Note: the PDK is modified. The flow below ran on ASAP7 with modified .lib files, in which the cells' delays, pin capacitances and power were randomly rescaled. The results are therefore not those of the original ASAP7. The other PDK files (.lef, .gds, wire RC) are unchanged.

--- config.mk ---
export PLATFORM = asap7
export DESIGN_NAME = mmio_clint_multi
export DESIGN_NICKNAME = d
export VERILOG_FILES = /design/src/rtl/mmio_clint_multi.sv
export SDC_FILE = /design/constraint.sdc
export NUM_CORES = 1
export LEC_CHECK = 0
export ABC_CLOCK_PERIOD_IN_PS = 1174
export BUFFER_PORTS_ARGS = -buffer_cell BUFx3_ASAP7_75t_R
export CORE_MARGIN = 3
export CORE_UTILIZATION = 44
export CORNER = TC
export DETAILED_ROUTE_END_ITERATION = 10
export HOLD_SLACK_MARGIN = 8.0
export PLACE_DENSITY = 0.65
export SLEW_MARGIN = 10
export SYNTH_ARGS = -nofsm -noshare
export SYNTH_HDL_FRONTEND = slang
export SYNTH_SLANG_ARGS = --single-unit
export TC_NLDM_LIB_FILES = /design/modified/asap7sc7p5t_AO_RVT_TT_nldm_211120.lib /design/modified/asap7sc7p5t_INVBUF_RVT_TT_nldm_220122.lib /design/modified/asap7sc7p5t_OA_RVT_TT_nldm_211120.lib /design/modified/asap7sc7p5t_SIMPLE_RVT_TT_nldm_211120.lib /design/modified/asap7sc7p5t_SEQ_RVT_TT_nldm_220123.lib
--- constraint.sdc ---
# times in ps, capacitances in fF
create_clock -name clk -period 1174 [get_ports clk]
set_input_delay 117.4 -clock clk [delete_from_list [all_inputs] [get_ports clk]]
set_output_delay 117.4 -clock clk [all_outputs]
set_load 2 [all_outputs]
--- src/rtl/mmio_clint_multi.sv ---
`default_nettype none
// ============================================================================
//  Module   : mmio_clint_multi
//  Purpose  : Multi-hart core-local interruptor on the MMIO request bus.
//             Free-running mtime with a 1 MHz prescaler, per-hart mtimecmp
//             and msip registers, per-hart timer/software interrupt lines.
//  Revision : 1.0 - initial release
// ============================================================================
module mmio_clint_multi #(
    parameter int              FMAX_MHz = 27,
    parameter int              HART_NUM = 1,
    parameter int              DATA_W   = 32,
    parameter int              ADDR_W   = 32,
    parameter logic [ADDR_W-1:0] BASE   = ADDR_W'(32'h0200_0000)
) (
    input  logic                clk,
    input  logic                reset,
    output logic                req_ready,
    input  logic                req_valid,
    input  logic [ADDR_W-1:0]   req_addr,
    input  logic                req_wen,
    input  logic [DATA_W-1:0]   req_wdata,
    output logic                resp_valid,
    output logic [DATA_W-1:0]   resp_rdata,
    output logic [63:0]         mtime,
    output logic [HART_NUM-1:0] mtip,
    output logic [HART_NUM-1:0] msip
);

    localparam int              C_PW        = (FMAX_MHz > 1) ? $clog2(FMAX_MHz) : 1;
    localparam logic [C_PW-1:0] C_PRESC_MAX = C_PW'(FMAX_MHz - 1);
    localparam logic [63:0]     C_CMP_RST   = 64'hFFFF_FFFF_FFFF_FFFF;

    logic [C_PW-1:0]     r_presc;
    logic [63:0]         r_mtime;
    logic [63:0]         r_mtimecmp [HART_NUM];
    logic [HART_NUM-1:0] r_msip;
    logic [HART_NUM-1:0] r_mtip;
    logic                r_resp_valid;
    logic [DATA_W-1:0]   r_resp_rdata;

    logic                w_accept;
    logic                w_wr;
    logic                w_tick;
    logic [ADDR_W-1:0]   w_off;
    logic [15:0]         w_off16;
    logic                w_in_win;
    logic                w_half;
    logic                w_msip_hit;
    logic                w_cmp_hit;
    logic                w_mtime_hit;
    logic [2:0]          w_msip_idx;
    logic [2:0]          w_cmp_idx;
    logic [63:0]         w_wd64;
    logic [DATA_W-1:0]   w_rd;

    // Merge bus write data into a 64-bit register; 32-bit buses touch one half only
    function automatic logic [63:0] f_merge(input logic [63:0] i_old,
                                            input logic [63:0] i_wd,
                                            input logic        i_hi);
        logic [63:0] v_new;
        if (DATA_W == 64) begin
            v_new = i_wd;
        end else if (i_hi) begin
            v_new = {i_wd[31:0], i_old[31:0]};
        end else begin
            v_new = {i_old[63:32], i_wd[31:0]};
        end
        return v_new;
    endfunction

    assign req_ready = ~reset;
    assign w_accept  = req_valid & ~reset;
    assign w_wr      = w_accept & req_wen;
    assign w_tick    = (r_presc == C_PRESC_MAX);
    assign w_wd64    = 64'(req_wdata);

    // Address decode: the CLINT window is 64 KiB above BASE, word-aligned registers
    assign w_off       = req_addr - BASE;
    assign w_off16     = w_off[15:0];
    assign w_in_win    = (w_off[ADDR_W-1:16] == '0);
    assign w_half      = (DATA_W == 32) && w_off16[2];
    assign w_msip_idx  = w_off16[4:2];
    assign w_cmp_idx   = w_off16[5:3];
    assign w_msip_hit  = w_in_win && (w_off16[15:5] == 11'd0) && (w_off16[1:0] == 2'd0)
                         && ({1'b0, w_msip_idx} < 4'(HART_NUM));
    assign w_cmp_hit   = w_in_win && (w_off16[15:6] == 10'h100) && (w_off16[1:0] == 2'd0)
                         && ({1'b0, w_cmp_idx} < 4'(HART_NUM))
                         && ((DATA_W == 32) || !w_off16[2]);
    assign w_mtime_hit = w_in_win && (w_off16[15:3] == 13'h17FF) && (w_off16[1:0] == 2'd0)
                         && ((DATA_W == 32) || !w_off16[2]);

    // Read mux over current register values (read-before-write), zero if unmapped
    always_comb begin
        w_rd = '0;
        if (w_msip_hit) begin
            for (int h = 0; h < HART_NUM; h++) begin
                if (w_msip_idx == 3'(h)) begin
                    w_rd = DATA_W'(r_msip[h]);
                end
            end
        end
        if (w_cmp_hit) begin
            for (int h = 0; h < HART_NUM; h++) begin
                if (w_cmp_idx == 3'(h)) begin
                    w_rd = w_half ? DATA_W'(r_mtimecmp[h][63:32]) : DATA_W'(r_mtimecmp[h]);
                end
            end
        end
        if (w_mtime_hit) begin
            w_rd = w_half ? DATA_W'(r_mtime[63:32]) : DATA_W'(r_mtime);
        end
    end

    // Prescaler and mtime; a software write to mtime overrides a same-cycle tick
    always_ff @(posedge clk) begin
        if (reset) begin
            r_presc <= '0;
            r_mtime <= '0;
        end else begin
            r_presc <= w_tick ? '0 : r_presc + 1'b1;
            if (w_wr && w_mtime_hit) begin
                r_mtime <= f_merge(r_mtime, w_wd64, w_half);
            end else if (w_tick) begin
                r_mtime <= r_mtime + 64'd1;
            end
        end
    end

    // Per-hart compare registers, software interrupt bits and registered timer pending
    always_ff @(posedge clk) begin
        if (reset) begin
            for (int h = 0; h < HART_NUM; h++) begin
                r_mtimecmp[h] <= C_CMP_RST;
            end
            r_msip <= '0;
            r_mtip <= '0;
        end else begin
            for (int h = 0; h < HART_NUM; h++) begin
                r_mtip[h] <= (r_mtime >= r_mtimecmp[h]);
                if (w_wr && w_cmp_hit && (w_cmp_idx == 3'(h))) begin
                    r_mtimecmp[h] <= f_merge(r_mtimecmp[h], w_wd64, w_half);
                end
                if (w_wr && w_msip_hit && (w_msip_idx == 3'(h))) begin
                    r_msip[h] <= w_wd64[0];
                end
            end
        end
    end

    // One-cycle response for every accepted request; write responses carry zero data
    always_ff @(posedge clk) begin
        if (reset) begin
            r_resp_valid <= 1'b0;
            r_resp_rdata <= '0;
        end else begin
            r_resp_valid <= w_accept;
            r_resp_rdata <= (w_accept && !req_wen) ? w_rd : '0;
        end
    end

    assign resp_valid = r_resp_valid;
    assign resp_rdata = r_resp_rdata;
    assign mtime      = r_mtime;
    assign mtip       = r_mtip;
    assign msip       = r_msip;

endmodule
`default_nettype wire
--- asap7_excerpts/config.mk ---
# From asap7/config.mk (excerpt)
# A value set with ?= is a default, which the design's own settings replace.
export DONT_USE_CELLS          = *x1p*_ASAP7* *xp*_ASAP7*
export DONT_USE_CELLS          += SDF* ICG*
export IO_PLACER_H             ?= M4
export IO_PLACER_V             ?= M5
export PLACE_DENSITY ?= 0.60
export MIN_ROUTING_LAYER       ?= M2
export MIN_CLK_ROUTING_LAYER   ?= M4
export MAX_ROUTING_LAYER       ?= M7
--- asap7_excerpts/tech.lef ---
# From asap7/lef/asap7_tech_1x_201209.lef (excerpt)
LAYER M2
  TYPE ROUTING ;
  DIRECTION HORIZONTAL ;
  WIDTH 0.018 ;
  PITCH 0.045 0.036 ;
END M2
LAYER M3
  TYPE ROUTING ;
  DIRECTION VERTICAL ;
  PITCH 0.036 ;
  WIDTH 0.018 ;
END M3
LAYER M4
  TYPE ROUTING ;
  DIRECTION HORIZONTAL ;
  PITCH 0.048 ;
  WIDTH 0.024 ;
END M4
LAYER M5
  TYPE ROUTING ;
  DIRECTION VERTICAL ;
  PITCH 0.048 ;
  WIDTH 0.024 ;
END M5
LAYER M6
  TYPE ROUTING ;
  DIRECTION HORIZONTAL ;
  PITCH 0.064 ;
  WIDTH 0.032 ;
END M6
LAYER M7
  TYPE ROUTING ;
  DIRECTION VERTICAL ;
  PITCH 0.064 ;
  WIDTH 0.032 ;
  TYPE ROUTING ;
  DIRECTION VERTICAL ;
END M7
# From asap7/lef/asap7sc7p5t_28_R_1x_220121a.lef (excerpt)
SITE asap7sc7p5t
  CLASS CORE ;
  SIZE 0.054 BY 0.270 ;
END asap7sc7p5t
--- asap7_excerpts/setRC.tcl ---
# From asap7/setRC.tcl (excerpt)
# kohm/um and fF/um, for estimates until the routed wires are extracted.
set_layer_rc -layer M2 -resistance 4.62311E-02 -capacitance 1.84542E-01
set_layer_rc -layer M3 -resistance 3.63251E-02 -capacitance 1.53955E-01
set_layer_rc -layer M4 -resistance 2.03083E-02 -capacitance 1.89434E-01
set_layer_rc -layer M5 -resistance 1.93005E-02 -capacitance 1.71593E-01
set_layer_rc -layer M6 -resistance 1.18619E-02 -capacitance 1.76146E-01
set_layer_rc -layer M7 -resistance 1.25311E-02 -capacitance 1.47030E-01
set_wire_rc -signal -resistance 3.23151E-02 -capacitance 1.73323E-01
set_wire_rc -clock -resistance 5.13971E-02 -capacitance 1.44549E-01
--- asap7_excerpts/modified/cells.lib ---
/* modified .lib: these are not the original PDK's values */
/* Excerpt of the modified library that the flow read. Cells: for some kinds of gate, the type with
   the most total area after synthesis of run 1. It also covers part of the worst setup path after
   synthesis of run 1. Some of that path's arcs have their delay table, with only the index points
   near the path's slews and loads. Where several tables fit an arc's edges, the slowest sets its
   delay; tables that set no delay on this path are left out. Further tables are examples, with
   their first few index points only. All files have the units and conditions of the first.
   Everything else is left out. */
/* /design/modified/asap7sc7p5t_AO_RVT_TT_nldm_211120.lib (modified) */
library (asap7sc7p5t_AO_RVT_TT_nldm_211120) {
  delay_model : table_lookup;
  capacitive_load_unit (1,ff);
  leakage_power_unit : "1pW";
  time_unit : "1ps";
  voltage_unit : "1V";
  input_threshold_pct_fall : 50;
  input_threshold_pct_rise : 50;
  nom_voltage : 0.7;
  output_threshold_pct_fall : 50;
  output_threshold_pct_rise : 50;
  slew_lower_threshold_pct_fall : 10;
  slew_lower_threshold_pct_rise : 10;
  slew_upper_threshold_pct_fall : 90;
  slew_upper_threshold_pct_rise : 90;
  lu_table_template (delay_template_7x7_x1) {
    variable_1 : input_net_transition;
    variable_2 : total_output_net_capacitance;
  }
  cell (AO21x1_ASAP7_75t_R) {
    area : 0.08748;
    leakage_power () {
      value : 74.0131;
    }
    pin (Y) {
      direction : output;
      function : "(A1 * A2) + (B)";
      max_capacitance : 46.08;
    }
    pin (A1) {
      direction : input;
      capacitance : 0.517103;
    }
    pin (A2) {
      direction : input;
      capacitance : 0.530119;
    }
    pin (B) {
      direction : input;
      capacitance : 0.530785;
    }
  }
  cell (AO22x1_ASAP7_75t_R) {
    area : 0.13122;
    pin (Y) {
      direction : output;
      function : "(A1 * A2) + (B1 * B2)";
      max_capacitance : 46.08;
      timing () {
        related_pin : "B1";
        timing_sense : positive_unate;
        timing_type : combinational;
        when : "(!A1 * A2 * B2)";
        cell_fall (delay_template_7x7_x1) {
          index_1 ("5, 10");
          index_2 ("0.72, 1.44");
          values ( \
            "23.2961, 26.4091", \
            "24.5644, 27.6746" \
          );
        }
      }
    }
    pin (A1) {
      direction : input;
      capacitance : 0.347156;
    }
    pin (A2) {
      direction : input;
      capacitance : 0.379976;
    }
    pin (B1) {
      direction : input;
      capacitance : 0.369147;
    }
    pin (B2) {
      direction : input;
      capacitance : 0.393801;
    }
  }
}
/* /design/modified/asap7sc7p5t_INVBUF_RVT_TT_nldm_220122.lib (modified) */
library (asap7sc7p5t_INVBUF_RVT_TT_nldm_211120) {
  lu_table_template (delay_template_7x7_x1) {
    variable_1 : input_net_transition;
    variable_2 : total_output_net_capacitance;
  }
  cell (BUFx2_ASAP7_75t_R) {
    area : 0.0729;
    leakage_power () {
      value : 136.426;
    }
    pin (Y) {
      direction : output;
      function : "A";
      max_capacitance : 92.16;
      timing () {
        related_pin : "A";
        timing_sense : positive_unate;
        timing_type : combinational;
        cell_fall (delay_template_7x7_x1) {
          index_1 ("10, 20, 40");
          index_2 ("2.88, 5.76");
          values ( \
            "17.883, 21.9358", \
            "20.6507, 24.6519", \
            "25.7346, 29.8034" \
          );
        }
      }
    }
    pin (A) {
      direction : input;
      capacitance : 0.448794;
    }
  }
  cell (INVx1_ASAP7_75t_R) {
    area : 0.04374;
    leakage_power () {
      value : 46.0429;
    }
    pin (Y) {
      direction : output;
      function : "!A";
      max_capacitance : 46.08;
      timing () {
        related_pin : "A";
        timing_sense : negative_unate;
        timing_type : combinational;
        cell_rise (delay_template_7x7_x1) {
          index_1 ("5, 10, 20");
          index_2 ("0.72, 1.44");
          values ( \
            "6.49272, 9.25077", \
            "8.1774, 10.9189", \
            "10.8976, 14.3525" \
          );
        }
      }
    }
    pin (A) {
      direction : input;
      capacitance : 0.626127;
    }
  }
}
/* /design/modified/asap7sc7p5t_OA_RVT_TT_nldm_211120.lib (modified) */
library (asap7sc7p5t_OA_RVT_TT_nldm_211120) {
  lu_table_template (delay_template_7x7_x1) {
    variable_1 : input_net_transition;
    variable_2 : total_output_net_capacitance;
  }
  power_lut_template (power_template_7x7_x1) {
    variable_1 : input_transition_time;
    variable_2 : total_output_net_capacitance;
  }
  cell (OA211x2_ASAP7_75t_R) {
    area : 0.11664;
    leakage_power () {
      value : 106.159;
    }
    pin (Y) {
      direction : output;
      function : "(A1 * B * C) + (A2 * B * C)";
      max_capacitance : 92.16;
      timing () {
        related_pin : "A1";
        timing_sense : positive_unate;
        timing_type : combinational;
        cell_rise (delay_template_7x7_x1) {
          index_1 ("5, 10, 20");
          index_2 ("1.44, 2.88");
          values ( \
            "15.89, 18.4188", \
            "16.7411, 19.2731", \
            "18.6106, 21.1334" \
          );
        }
      }
      internal_power () {
        related_pin : "C";
        when : "(!A1 * A2 * B)";
        rise_power (power_template_7x7_x1) {
          index_1 ("5, 10, 20");
          index_2 ("1.44, 2.88");
          values ( \
            "0.131365, 0.13568", \
            "0.129989, 0.134401", \
            "0.129009, 0.133083" \
          );
        }
      }
    }
    pin (A1) {
      direction : input;
      capacitance : 0.468568;
    }
    pin (A2) {
      direction : input;
      capacitance : 0.496232;
    }
    pin (B) {
      direction : input;
      capacitance : 0.37806;
    }
    pin (C) {
      direction : input;
      capacitance : 0.388276;
    }
  }
}
/* /design/modified/asap7sc7p5t_SIMPLE_RVT_TT_nldm_211120.lib (modified) */
library (asap7sc7p5t_SIMPLE_RVT_TT_nldm_211120) {
  lu_table_template (delay_template_7x7_x1) {
    variable_1 : input_net_transition;
    variable_2 : total_output_net_capacitance;
  }
  power_lut_template (power_template_7x7_x1) {
    variable_1 : input_transition_time;
    variable_2 : total_output_net_capacitance;
  }
  cell (AND2x2_ASAP7_75t_R) {
    area : 0.08748;
    pin (Y) {
      direction : output;
      function : "(A * B)";
      max_capacitance : 92.16;
      timing () {
        related_pin : "B";
        timing_sense : positive_unate;
        timing_type : combinational;
        cell_fall (delay_template_7x7_x1) {
          index_1 ("5, 10");
          index_2 ("1.44, 2.88, 5.76");
          values ( \
            "20.9084, 24.3123, 30.14", \
            "22.7677, 26.1905, 32.015" \
          );
        }
      }
    }
    pin (A) {
      direction : input;
      capacitance : 0.492993;
    }
    pin (B) {
      direction : input;
      capacitance : 0.536848;
    }
  }
  cell (AND3x1_ASAP7_75t_R) {
    area : 0.08748;
    leakage_power () {
      value : 72.5472;
    }
    pin (Y) {
      direction : output;
      function : "(A * B * C)";
      max_capacitance : 46.08;
    }
    pin (A) {
      direction : input;
      capacitance : 0.60155;
    }
    pin (B) {
      direction : input;
      capacitance : 0.564075;
    }
    pin (C) {
      direction : input;
      capacitance : 0.563336;
    }
  }
  cell (MAJx2_ASAP7_75t_R) {
    area : 0.13122;
    leakage_power () {
      value : 153.38;
    }
    pin (Y) {
      direction : output;
      function : "(A * B) + (A * C) + (B * C)";
      max_capacitance : 92.16;
      timing () {
        related_pin : "A";
        timing_sense : positive_unate;
        timing_type : combinational;
        cell_rise (delay_template_7x7_x1) {
          index_1 ("5, 10");
          index_2 ("1.44, 2.88, 5.76");
          values ( \
            "13.9562, 16.4326, 20.6375", \
            "14.9062, 17.3777, 21.5824" \
          );
        }
      }
    }
    pin (A) {
      direction : input;
      capacitance : 0.478094;
    }
    pin (B) {
      direction : input;
      capacitance : 0.902168;
    }
    pin (C) {
      direction : input;
      capacitance : 0.767208;
    }
  }
  cell (NAND2x1_ASAP7_75t_R) {
    area : 0.08748;
    leakage_power () {
      value : 61.1278;
    }
    pin (Y) {
      direction : output;
      function : "(!A) + (!B)";
      max_capacitance : 46.08;
      timing () {
        related_pin : "A";
        timing_sense : negative_unate;
        timing_type : combinational;
        cell_rise (delay_template_7x7_x1) {
          index_1 ("5, 10");
          index_2 ("0.72, 1.44, 2.88");
          values ( \
            "6.22626, 8.00478, 11.4737", \
            "7.2555, 9.0924, 12.5497" \
          );
        }
      }
      internal_power () {
        related_pin : "B";
        rise_power (power_template_7x7_x1) {
          index_1 ("5, 10");
          index_2 ("0.72, 1.44");
          values ( \
            "0.108581, 0.1129", \
            "0.10431, 0.107694" \
          );
        }
      }
    }
    pin (A) {
      direction : input;
      capacitance : 0.81195;
    }
    pin (B) {
      direction : input;
      capacitance : 0.812071;
    }
  }
  cell (NOR2x1_ASAP7_75t_R) {
    area : 0.08748;
    leakage_power () {
      value : 47.5964;
    }
    pin (Y) {
      direction : output;
      function : "(!A * !B)";
      max_capacitance : 46.08;
      timing () {
        related_pin : "A";
        timing_sense : negative_unate;
        timing_type : combinational;
        cell_rise (delay_template_7x7_x1) {
          index_1 ("5, 10, 20");
          index_2 ("0.72, 1.44, 2.88");
          values ( \
            "6.7422, 8.78036, 12.7955", \
            "7.83449, 9.88874, 13.9248", \
            "9.56874, 11.8546, 15.9123" \
          );
        }
      }
    }
    pin (A) {
      direction : input;
      capacitance : 1.07146;
    }
    pin (B) {
      direction : input;
      capacitance : 1.08838;
    }
  }
  cell (OR2x2_ASAP7_75t_R) {
    area : 0.08748;
    pin (Y) {
      direction : output;
      function : "(A) + (B)";
      max_capacitance : 92.16;
      timing () {
        related_pin : "B";
        timing_sense : positive_unate;
        timing_type : combinational;
        cell_fall (delay_template_7x7_x1) {
          index_1 ("20, 40");
          index_2 ("1.44, 2.88");
          values ( \
            "28.6878, 32.2834", \
            "34.9294, 38.579" \
          );
        }
      }
    }
    pin (A) {
      direction : input;
      capacitance : 0.486448;
    }
    pin (B) {
      direction : input;
      capacitance : 0.499933;
    }
  }
  cell (OR3x1_ASAP7_75t_R) {
    area : 0.08748;
    leakage_power () {
      value : 116.568;
    }
    pin (Y) {
      direction : output;
      function : "(A) + (B) + (C)";
      max_capacitance : 46.08;
      timing () {
        related_pin : "C";
        timing_sense : positive_unate;
        timing_type : combinational;
        cell_fall (delay_template_7x7_x1) {
          index_1 ("20, 40");
          index_2 ("0.72, 1.44, 2.88, 5.76");
          values ( \
            "32.7206, 36.492, 42.7139, 53.5247", \
            "36.5929, 40.4015, 46.6664, 57.4468" \
          );
        }
      }
    }
    pin (A) {
      direction : input;
      capacitance : 0.567849;
    }
    pin (B) {
      direction : input;
      capacitance : 0.53094;
    }
    pin (C) {
      direction : input;
      capacitance : 0.531214;
    }
  }
  cell (XNOR2x2_ASAP7_75t_R) {
    area : 0.16038;
    leakage_power () {
      value : 156.114;
    }
    pin (Y) {
      direction : output;
      function : "(A * B) + (!A * !B)";
      max_capacitance : 92.16;
      timing () {
        related_pin : "A";
        timing_sense : positive_unate;
        timing_type : combinational;
        when : "B";
        cell_rise (delay_template_7x7_x1) {
          index_1 ("5, 10");
          index_2 ("1.44, 2.88, 5.76");
          values ( \
            "18.3222, 21.4143, 26.7245", \
            "19.2882, 22.3799, 27.6912" \
          );
        }
      }
    }
    pin (A) {
      direction : input;
      capacitance : 1.05047;
    }
    pin (B) {
      direction : input;
      capacitance : 1.01558;
    }
  }
}
/* /design/modified/asap7sc7p5t_SEQ_RVT_TT_nldm_220123.lib (modified) */
library (asap7sc7p5t_SEQ_RVT_TT_nldm_220123) {
  lu_table_template (delay_template_7x7) {
    variable_1 : input_net_transition;
    variable_2 : total_output_net_capacitance;
  }
  power_lut_template (passive_power_template_7x1) {
    variable_1 : input_transition_time;
  }
  cell (DFFHQNx1_ASAP7_75t_R) {
    area : 0.2916;
    leakage_power () {
      value : 289.469;
    }
    pin (QN) {
      direction : output;
      function : "IQN";
      max_capacitance : 46.08;
      timing () {
        related_pin : "CLK";
        timing_sense : non_unate;
        timing_type : rising_edge;
        cell_rise (delay_template_7x7) {
          index_1 ("5, 10, 20");
          index_2 ("0.72, 1.44, 2.88");
          values ( \
            "33.2888, 36.7485, 42.3834", \
            "34.514, 37.9777, 43.6137", \
            "36.8274, 40.2921, 45.9275" \
          );
        }
      }
    }
    pin (CLK) {
      direction : input;
      capacitance : 0.446252;
      internal_power () {
        when : "(!D * !QN)";
        fall_power (passive_power_template_7x1) {
          index_1 ("5, 10");
          values ( \
            "0.338564, 0.336539" \
          );
        }
      }
    }
    pin (D) {
      direction : input;
      capacitance : 0.525293;
    }
    ff (IQN,IQNN) {
      clocked_on : "CLK";
      next_state : "!D";
    }
  }
}
# results with the modified .lib
# The excerpt's cells in the synthesized netlist of run 1
# synth_cells_by_type
cell_type	n	area_um2
DFFHQNx1	168	48.989
NAND2x1	154	13.472
OA211x2	106	12.364
AO21x1	119	10.410
BUFx2	140	10.206
INVx1	158	6.911
XNOR2x2	40	6.415
AND3x1	68	5.949
OR3x1	64	5.599
AND2x2	40	3.499
NOR2x1	30	2.624
AO22x1	15	1.968
OR2x2	17	1.487
MAJx2	10	1.312
types not in the excerpt (21)	270	31.989
all cells	1399	163.194

# Cell delays on the worst setup path before layout of run 1
# No wires, ideal clock.
# synth_launch
kind	input to register
port_arrival_ps	117.4
# synth_path_arcs
cell_type	pins	edge_in_out	input_slew_ps	load_cap_fF	cell_delay_ps
OR4x1	D -> Y	fall -> fall	0.0	0.49	36.1
OR5x1	E -> Y	fall -> fall	13.0	2.38	59.2
OR3x1	C -> Y	fall -> fall	29.5	2.10	41.2
OR3x1	C -> Y	fall -> fall	22.4	3.28	44.7
OR2x2	B -> Y	fall -> fall	30.1	1.37	31.7
BUFx2	A -> Y	fall -> fall	12.0	5.48	22.1
AO221x1	A1 -> Y	fall -> fall	17.5	0.36	28.0
AO22x1	B1 -> Y	fall -> fall	9.2	0.54	23.6
AND2x2	B -> Y	fall -> fall	9.5	0.52	20.4
# synth_capture
arrival_time_ps	424.3
required_ps	1170.1
slack_ps	745.8

# results with the modified .lib
==> results of run 1 <==
-- final cells by class --
cell class                      count  area share [%]
Multi-Input combinational cell    933            54.8
Sequential cell                   168            27.6
Timing Repair Buffer              175            8.70
Inverter                          158            3.92
Tap cell                          140            2.30
Clock buffer                       18            1.97
Clock inverter                     14           0.683
-- flip-flops by register name (all words and copies together) (netlist names) --
signal,flops
r_mtimecmp,64
msip,1
mtime,64
mtip,1
resp_valid,1
resp_rdata,32
r_presc,5
-- cells in the mapped netlist --
cell type / instances / area share (%)
AO221x1: 14 / 1.3
INVx1: 158 / 4.2
AND4x1: 18 / 1.1
OR4x1: 36 / 2.3
AO32x1: 17 / 1.2
OA22x2: 1 / 0.089
AOI22x1: 12 / 1.1
OAI21x1: 20 / 1.4
BUFx2: 140 / 6.3
AOI21x1: 11 / 0.79
OAI22x1: 1 / 0.089
XNOR2x1: 1 / 0.11
AND5x1: 5 / 0.36
AO222x2: 1 / 0.11
NOR2x1: 30 / 1.6
AOI211x1: 4 / 0.43
OR5x1: 15 / 1.1
XOR2x2: 2 / 0.20
OA31x2: 2 / 0.27
OR2x2: 17 / 0.91
NOR3x1: 1 / 0.098
XNOR2x2: 40 / 3.9
AND3x1: 68 / 3.6
OR3x1: 64 / 3.4
MAJx2: 10 / 0.80
OA21x2: 93 / 5.8
OA222x2: 3 / 0.32
AO22x1: 15 / 1.2
AND2x2: 40 / 2.1
NAND2x1: 154 / 8.3
OA33x2: 3 / 0.27
AOI221x1: 10 / 1.3
AO21x1: 119 / 6.4
DFFHQNx1: 168 / 30
OA211x2: 106 / 7.6
-- worst max-delay path by stage --
stage | from | endpoint | slack (ps) | cells past startpoint
after floorplan | req_addr[1] | mtime[9]$_SDFFE_PP0P_ | 746 | 9
after global placement | req_addr[1] | mtime[48]$_SDFFE_PP0P_ | 614 | 11
after detailed placement | req_addr[1] | mtime[48]$_SDFFE_PP0P_ | 612 | 11
after CTS | req_addr[1] | mtime[48]$_SDFFE_PP0P_ | 672 | 11
after global routing | req_addr[1] | mtime[42]$_SDFFE_PP0P_ | 657 | 11
final | req_addr[1] | mtime[48]$_SDFFE_PP0P_ | 661 | 11
-- critical path, stage by stage --
cell	delay, ps
BUFx3	13
OR4x1	39
OR5x1	60
OR3x1	43
OR3x1	34
BUFx3	29
NAND2x1	74
BUFx3	51
OA21x2	41
AO221x1	38
AOI21x1	9
-- cell usage in the layout, fill, tap and decap left out, types with 20 or more instances in the layout --
master	instances
AND3x1	68
OAI21x1	20
NOR2x1	30
XNOR2x2	40
DFFHQNx1	168
OA211x2	106
AO21x1	119
NAND2x1	154
OR3x1	64
AND2x2	40
OR4x1	36
INVx1	156
OA21x2	93
BUFx3	173
-- metal layers --
metal	wire length [um]	GRT usage, %
M2	1840	19.6
M3	2190	16.7
M4	692	4.65
M5	146	2.07
M6	0	0
M7	2	0.0348
-- cells by family (layout without fill, tap and decap cells) --
kind of cell / count (synthesis) / after routing / synth area share (%)
XOR/XNOR: 43 / 43 / 4.23
adder cells (fa/ha/maj): 10 / 10 / 0.804
AND/OR/NAND/NOR: 448 / 448 / 24.9
AO/OA/AOI/OAI: 432 / 432 / 29.6
buffers and inverters: 298 / 365 / 10.5
flip-flops: 168 / 168 / 30.0
-- where the power goes --
group | switching, mW | internal (mW) | leakage [nW]
registers | 0.000509 | 0.101 | 45.7
clock network | 0.0691 | 0.0543 | 6.43
logic | 0.0120 | 0.00529 | 113
-- per-stage QoR --
stage,cells,util [%],hold slack [ps]
finish,1606,48.8,46.6
global route,1606,48.8,48.0
CTS,1606,48.8,46.1
detailed placement,1574,47.5,45.1
global placement,1574,47.5,45.5
floorplan,1399,-,43.6
==> results_dict.tcl, run 1 <==
set metrics [dict create \
    outcome "complete, no violations" \
    hold_buffers 0 \
    ys_ff_latch 168 \
    track_usage_pct 8.81 \
    fin_tns_setup_ps 0 \
    dp_slack_ps 612 \
    area_delta_synth_final_pct 8.60 \
    seqCellArea_um2 49.0 \
    drc_errors 0 \
    clock.fmax_ghz 1.95 \
    drt_iter0_drc 294 \
    routed_wirelength_mm 4.88 \
    tightest_slew_ps 271 \
    num_vias 13422 \
    wl_per_cell_um 3.04 \
    reg2reg_depth 8 \
    cts_max_path_buffers 2 \
    avgSynthCellArea_um2 0.117 \
    grt_pass1_wl_mm 7.09 \
    critical_path_class "in2reg" \
    die_area_um2 638 \
    placement_rows 70 \
    min_from "r_presc[4]$_SDFF_PP0_" \
    skew_ps 5.08 \
    drive_gt1_share_pct 35.9 \
    fin_crit_ps 513 \
    grt_max_degree 112 \
    viasPerCell 8.36 \
    finalInstanceArea_um2 177 \
    yosysWarnings 1 \
    report.final.slew_viol_count 0 \
    coreArea_um2 363 \
    r2r_slack_ps 669 \
    firstDrtPassIters 4 \
    static-leakage-power_nw 165 \
    num_antenna_cells 0 \
    final_nets 1521 \
    period_share_pct 43.7 \
    powerDensity_nw_per_um2 1370 \
    total_power_uw 242 \
    synth_cell_types 35 \
    cts_setup_buffers 0 \
    cts_resized 0 \
    synthCells 1399 \
    start_util_pct 44.9 \
    critPathLaunchType "input port" \
    cts_sinks 168 \
    cp_max_fo 27 \
    critPathCaptureType "register" \
    cts-root-buf "BUFx4" \
    die_y_um 25.3 \
    hold_path_end "r_presc[4]$_SDFF_PP0_" \
    rsz0062_at_grt "no" \
    pin_count 168 \
    critPathArrivalTime_ps 565 \
    cap_violations 0 \
    fillers 1968 \
    synth_fp_nets 1467 \
    finalSetupViolCount 0 \
    max_slew_margin_pct 15.3 \
    syn_area_um2 163 \
    die_width_um 25.3 \
    cts_tree "built" \
    r2r-end "mtime[62]$_SDFFE_PP0P_" \
    first_global_vias 11987 \
    r2r_start "mtime[4]$_SDFFE_PP0P_" \
    clock_latency_ps 63 \
    ant_nets 0 \
    fin_ws_ps 661 \
    multi_input_area_um2 97.1 \
    holdPathStages 2 \
    htree_levels 4 \
    grt_overflow 0 \
    synth-seq-area-share_pct 30.0 \
    ir_drop_mv 0.783 \
    gp_congestion 0.582 \
    clk_pin_slew_ps 13 \
    hold_class "reg2reg" \
    numPortBuffers 167 \
    dp_hpwl_mm 3.51 \
    numCtsBuffers 17 \
    worst_ep_required_time_ps 1226 \
    hold_viol_final 0 \
    placed_area_um2 173 \
]
Power figures use the tool's default switching activity.
==> inputs of run 2 (changes only) <==
--- a/config.mk
+++ b/config.mk
@@ -5,14 +5,14 @@
 export SDC_FILE = /design/constraint.sdc
 export NUM_CORES = 1
 export LEC_CHECK = 0
-export ABC_CLOCK_PERIOD_IN_PS = 1174
+export ABC_CLOCK_PERIOD_IN_PS = 441
 export BUFFER_PORTS_ARGS = -buffer_cell BUFx3_ASAP7_75t_R
 export CORE_MARGIN = 3
 export CORE_UTILIZATION = 44
 export CORNER = TC
 export DETAILED_ROUTE_END_ITERATION = 10
 export HOLD_SLACK_MARGIN = 8.0
-export PLACE_DENSITY = 0.65
+export PLACE_DENSITY = 0.68
 export SLEW_MARGIN = 10
 export SYNTH_ARGS = -nofsm -noshare
 export SYNTH_HDL_FRONTEND = slang
==> constraint.sdc (replaced) <==
# times in ps, capacitances in fF
create_clock -name clk -period 441 [get_ports clk]
set_input_delay 44.1 -clock clk [delete_from_list [all_inputs] [get_ports clk]]
set_output_delay 44.1 -clock clk [all_outputs]
set_load 2 [all_outputs]
# results with the modified .lib
==> run 2 against run 1 <==
Die area unchanged. Via count increased by 2.7%. Global-route usage increased by 0.099 points. Non-clock buffer count increased by 42. Sequential share of layout area decreased by 0.50 points. Clock skew decreased by 0.52 ps. Clock-buffer cell count increased by 2. Critical endpoint is now mtime[44]$_SDFFE_PP0P_.
==> results_dict.tcl, run 2 (synthesis results as in run 1) <==
set metrics [dict create \
    die_area_um2 638 \
    area_delta_synth_final_pct 10.6 \
    routed_wirelength_mm 4.88 \
    cts_setup_buffers 0 \
    cpPeakStageDelay_ps 72 \
    gp_congestion 0.609 \
    placement_rows 70 \
    layoutNonFillerInstCount 1647 \
    fillers 1952 \
    drc_errors 0 \
    clk_pin_slew_ps 12 \
    grt_overflow 0 \
    ir_drop_mv 1.79 \
    finalSetupViolCount 0 \
    critPathArrivalTime_ps 472 \
    firstDrtPassIters 4 \
    clock_latency_ps 63 \
    first_global_vias 12096 \
    cts_resized 0 \
    dr_wl_m3_mm 2.22 \
    final_nets 1563 \
    grt_max_degree 79 \
    coreArea_um2 363 \
    min_from "reset" \
    htree_levels 4 \
    cp_common_cell "OR5x1" \
    rsz0062_at_grt "no" \
    wl_m4_um 741 \
    dp_hpwl_mm 3.65 \
    hold_path_end "resp_valid$_SDFF_PP0_" \
    die_y_um 25.3 \
    critical_path_class "reg2reg" \
    cp_slowest_cell "OR5x1" \
    powerDensity_nw_per_um2 3520 \
    hold_class "in2reg" \
    tightest_slew_ps 216 \
    num_antenna_cells 0 \
    grt_pass1_wl_mm 7.19 \
    fin_tns_setup_ps 0 \
    static-leakage-power_nw 171 \
    cap_violations 0 \
    max_slew_margin_pct 32.6 \
    clock.fmax_ghz 2.35 \
    wl_m2_mm 1.76 \
    reg2reg_depth 8 \
    critPathLaunch "mtime[4]$_SDFFE_PP0P_" \
    worst_ep_required_time_ps 488 \
    layout_common_cells "BUFx3, DFFHQNx1, INVx1, NAND2x1, AO21x1" \
    cts_max_path_buffers 2 \
    viasPerCell 8.37 \
    drive_gt1_share_pct 37.7 \
    numPortBuffers 167 \
    hold_viol_final 0 \
    critPathLaunchType "register" \
    fin_ws_ps 16.1 \
    holdPathStages 3 \
    drt_iter0_drc 398 \
    pin_count 168 \
    fin_crit_ps 425 \
    dp_cells 1605 \
    ant_nets 0 \
    skew_ps 4.56 \
    wl_per_cell_um 2.96 \
    crit_chain "OR5x1 > OR5x1 > OR3x1 > OR4x1 > OR3x1 > OR5x1 > AO21x1 > AOI221x1" \
    cts_sinks 168 \
    die_width_um 25.3 \
    track_usage_pct 8.91 \
    cp_max_fo 6 \
    cts_tree "built" \
    outcome "complete, no violations" \
    start_util_pct 44.9 \
    critPathCaptureType "register" \
    cts-root-buf "BUFx4" \
    num_vias 13785 \
    report.final.slew_viol_count 0 \
    r2r_start "mtime[4]$_SDFFE_PP0P_" \
    numCtsBuffers 17 \
    r2r_slack_ps 16 \
    layout_commonest_cell "BUFx3" \
    period_share_pct 96.3 \
    r2r-end "mtime[44]$_SDFFE_PP0P_" \
    dp_slack_ps 24.9 \
]
run 2: metal layers:
metal,vias up,GRT usage (%),share of wire [%]
M7,-,0,0
M6,0,0,0
M5,2,2.16,3.3
M4,146,4.59,15
M3,1079,16.9,45
M2,7472,19.8,36
M1,5086,-,-
run 2: cell type report:
cell class / instances / area, um^2 / share of cell area, %
Sequential cell: 168 / 49.0 / 27.1
Clock buffer: 20 / 3.59 / 1.99
Clock inverter: 11 / 0.919 / 0.509
Multi-Input combinational cell: 933 / 97.1 / 53.8
Inverter: 158 / 6.94 / 3.85
Tap cell: 140 / 4.08 / 2.26
Timing Repair Buffer: 217 / 18.9 / 10.5
run 2: worst max-delay path, delay by kind of cell (launching register included):
kind               cells  cell delay [ps]
DFF                    1               46
AOI/OAI and AO/OA      2               37
and+or+nand+nor        6              325
run 2: how the worst max path moves through the flow:
stage | end | cells past startpoint
6_report | mtime[44]$_SDFFE_PP0P_ | 8
5_1_grt | mtime[62]$_SDFFE_PP0P_ | 8
4_1_cts | mtime[44]$_SDFFE_PP0P_ | 8
3_5_place_dp | mtime[44]$_SDFFE_PP0P_ | 8
3_3_place_gp | mtime[62]$_SDFFE_PP0P_ | 10
2_1_floorplan | mtime[62]$_SDFFE_PP0P_ | 8
run 2: per-stage QoR:
stage                     cell area, um^2  power (mW)  utilization, %  hold slack, ps
after floorplan                       163       0.302               -            43.6
after detailed placement              175       0.323            48.2            45.7
after global routing                  180       0.653            49.7            9.65
final                                 180       0.635            49.7            13.6
after CTS                             180       0.636            49.6            8.20
after global placement                175       0.323            48.2            44.8
run 2: report_power, final:
part / switching, mW / internal, mW
logic: 0.0325 / 0.0152
clock network: 0.175 / 0.143
registers: 0.00132 / 0.268
run 2: timing repair:
action	in CTS	in global routing
hold endpoints to repair	9	2
hold buffers	9	2
endpoints found under the setup margin	0	0
==> inputs of run 3 (changes only) <==
--- a/config.mk
+++ b/config.mk
@@ -6,13 +6,12 @@
 export NUM_CORES = 1
 export LEC_CHECK = 0
 export ABC_CLOCK_PERIOD_IN_PS = 441
-export BUFFER_PORTS_ARGS = -buffer_cell BUFx3_ASAP7_75t_R
 export CORE_MARGIN = 3
 export CORE_UTILIZATION = 44
 export CORNER = TC
 export DETAILED_ROUTE_END_ITERATION = 10
+export DONT_BUFFER_PORTS = 1
 export HOLD_SLACK_MARGIN = 8.0
-export PLACE_DENSITY = 0.68
 export SLEW_MARGIN = 10
 export SYNTH_ARGS = -nofsm -noshare
 export SYNTH_HDL_FRONTEND = slang
# results with the modified .lib
==> run 3 against run 2 <==
Die area did not move. Sequential power about the same. Via count shrank 4.4%. Global-route usage grew 0.25 points. Sequential share of layout area is 2.0 points higher. Combinational power fell by 26%. Worst setup slack got worse by 3.4 ps. Total power down 0.53%. Clock skew down 0.16 ps. First-iteration DRC count is 5.5% lower. Core utilization decreased by 3.4 points.
==> results_dict.tcl, run 3 (synthesis results as in run 1) <==
set metrics [dict create \
    first_global_vias 11453 \
    cts_resized 0 \
    critPathArrivalTime_ps 475 \
    htree_levels 4 \
    gp_congestion 0.585 \
    clock_latency_ps 63 \
    cp_num_cells 8 \
    routed_wirelength_mm 5.10 \
    grt_pass1_wl_mm 7.24 \
    outcome "complete, no violations" \
    hold_class "in2reg" \
    cts_tree "built" \
    ir_drop_mv 1.78 \
    power.internal_uw 429 \
    pwr-share-seq_pct 42.7 \
    grt_max_degree 164 \
    num_antenna_cells 0 \
    layout_common_cells "DFFHQNx1, INVx1, NAND2x1, AO21x1, OA211x2" \
    numCtsBuffers 17 \
    p_clk_share_pct 51.7 \
    ant_nets 0 \
    worst_ep_required_time_ps 488 \
    finalSetupViolCount 0 \
    crit_chain "OR5x1 > OR5x1 > OR3x1 > OR4x1 > OR3x1 > OR5x1 > AO21x1 > AOI221x1" \
    tightest_slew_ps 199 \
    fin_tns_setup_ps 0 \
    layout_commonest_cell "DFFHQNx1" \
    die_y_um 25.3 \
    critical_path_class "reg2reg" \
    placement_rows 70 \
    cp_num_buf_inv 0 \
    cts_setup_buffers 0 \
    clock.fmax_ghz 2.33 \
    area_delta_synth_final_pct 3.09 \
    cts-root-buf "BUFx4" \
    firstDrtPassIters 4 \
    drive_gt1_share_pct 31.3 \
    cp_common_cell "OR5x1" \
    max_slew_margin_pct 37.7 \
    rsz0062_at_grt "no" \
    period_share_pct 97.1 \
    swShare_pct 32.1 \
    die_width_um 25.3 \
    dp_hpwl_mm 3.63 \
    skew_ps 4.41 \
    drc_errors 0 \
    cp_max_fo 6 \
    reg2reg_depth 8 \
    power_switching_uw 203 \
    crit_family "simple AND/OR/NAND/NOR gates" \
    die_area_um2 638 \
    critPathLaunchType "register" \
    powerDensity_nw_per_um2 3750 \
    fin_crit_ps 428 \
    clk_pin_slew_ps 13 \
    start_util_pct 44.9 \
    numPortBuffers 0 \
    pin_count 168 \
    coreArea_um2 363 \
    critPathCaptureType "register" \
    grt_overflow 0 \
    wl_per_cell_um 3.38 \
    drt_iter0_drc 376 \
    fillers 1947 \
    cts_max_path_buffers 2 \
    hold_buffers 37 \
    static-leakage-power_nw 147 \
    cts_sinks 168 \
    cpPeakStageDelay_ps 72 \
    cap_violations 0 \
    final_nets 1421 \
    viasPerCell 8.75 \
    seqCellArea_um2 49.0 \
    hold_viol_final 0 \
    num_vias 13175 \
    holdPathStages 3 \
    multi_input_area_um2 97.1 \
    report.final.slew_viol_count 0 \
    fin_util_pct 46.3 \
    cp_slowest_cell "OR5x1" \
    combPwrFrac_pct 5.6 \
    track_usage_pct 9.16 \
]
==> run 3: cell count changes in the layout (fill, tap and decap cells not counted) <==
cell    before  now
INVx5        4    3
INVx4        1    3
BUFx2       14   41
INVx3        5    3
BUFx24       0    1
BUFx3      205   33
BUFx4f       0    4
==> run 3: stage by stage <==
stage	cell area (um^2)	hold WS (ps)	std cells	power (mW)	worst slack [ps]
4_1_cts	168	8.22	1502	0.628	17.3
5_1_grt	168	8.09	1506	0.649	4.43
6_report	168	12.0	1506	0.632	12.7
2_1_floorplan	163	43.6	1399	0.302	33.9
3_3_place_gp	160	44.6	1433	0.294	28.7
3_5_place_dp	160	45.1	1433	0.295	22.2
==> run 3: power groups by stage <==
stage / Sequential, mW / Combinational [mW] / Clock, mW
3_5_place_dp: 0.277 / 0.0176 / 0
6_report: 0.270 / 0.0353 / 0.327
4_1_cts: 0.270 / 0.0288 / 0.329
2_1_floorplan: 0.276 / 0.0265 / 0
5_1_grt: 0.270 / 0.0373 / 0.342
3_3_place_gp: 0.277 / 0.0175 / 0
==> run 3: path summary, 6_finish.rpt <==
| kind | start | to | slack (ps) |
|---|---|---|---|
| worst max-delay path | mtime[4]$_SDFFE_PP0P_ | mtime[44]$_SDFFE_PP0P_ | 13 |
| worst min-delay path | req_wdata[3] | mtime[35]$_SDFFE_PP0P_ | 12 |
| worst max register to register | mtime[4]$_SDFFE_PP0P_ | mtime[44]$_SDFFE_PP0P_ | 13 |
| worst min register to register | r_presc[4]$_SDFF_PP0_ | r_presc[4]$_SDFF_PP0_ | 46 |
==> run 3: layout make-up <==
| cell class | count | area share, % |
|---|---|---|
| multi-input combinational | 933 | 57.7 |
| sequential | 168 | 29.1 |
| inverter | 158 | 4.13 |
| timing repair buffer | 75 | 3.80 |
| tap | 140 | 2.43 |
| clock buffer | 22 | 2.32 |
| clock inverter | 10 | 0.494 |
==> run 3: tightest hold or removal path, stage by stage <==
cell and delay, ps:
BUFx2 15, OAI21x1 9, AOI221x1 13
==> run 3: per-layer routing <==
metal	vias up	routed length, um	GRT usage (%)
M1	4803	-	-
M2	7277	1850	19.9
M3	966	2310	17.4
M4	129	778	5.19
M5	0	158	2.29
M6	0	0	0
M7	-	0	0
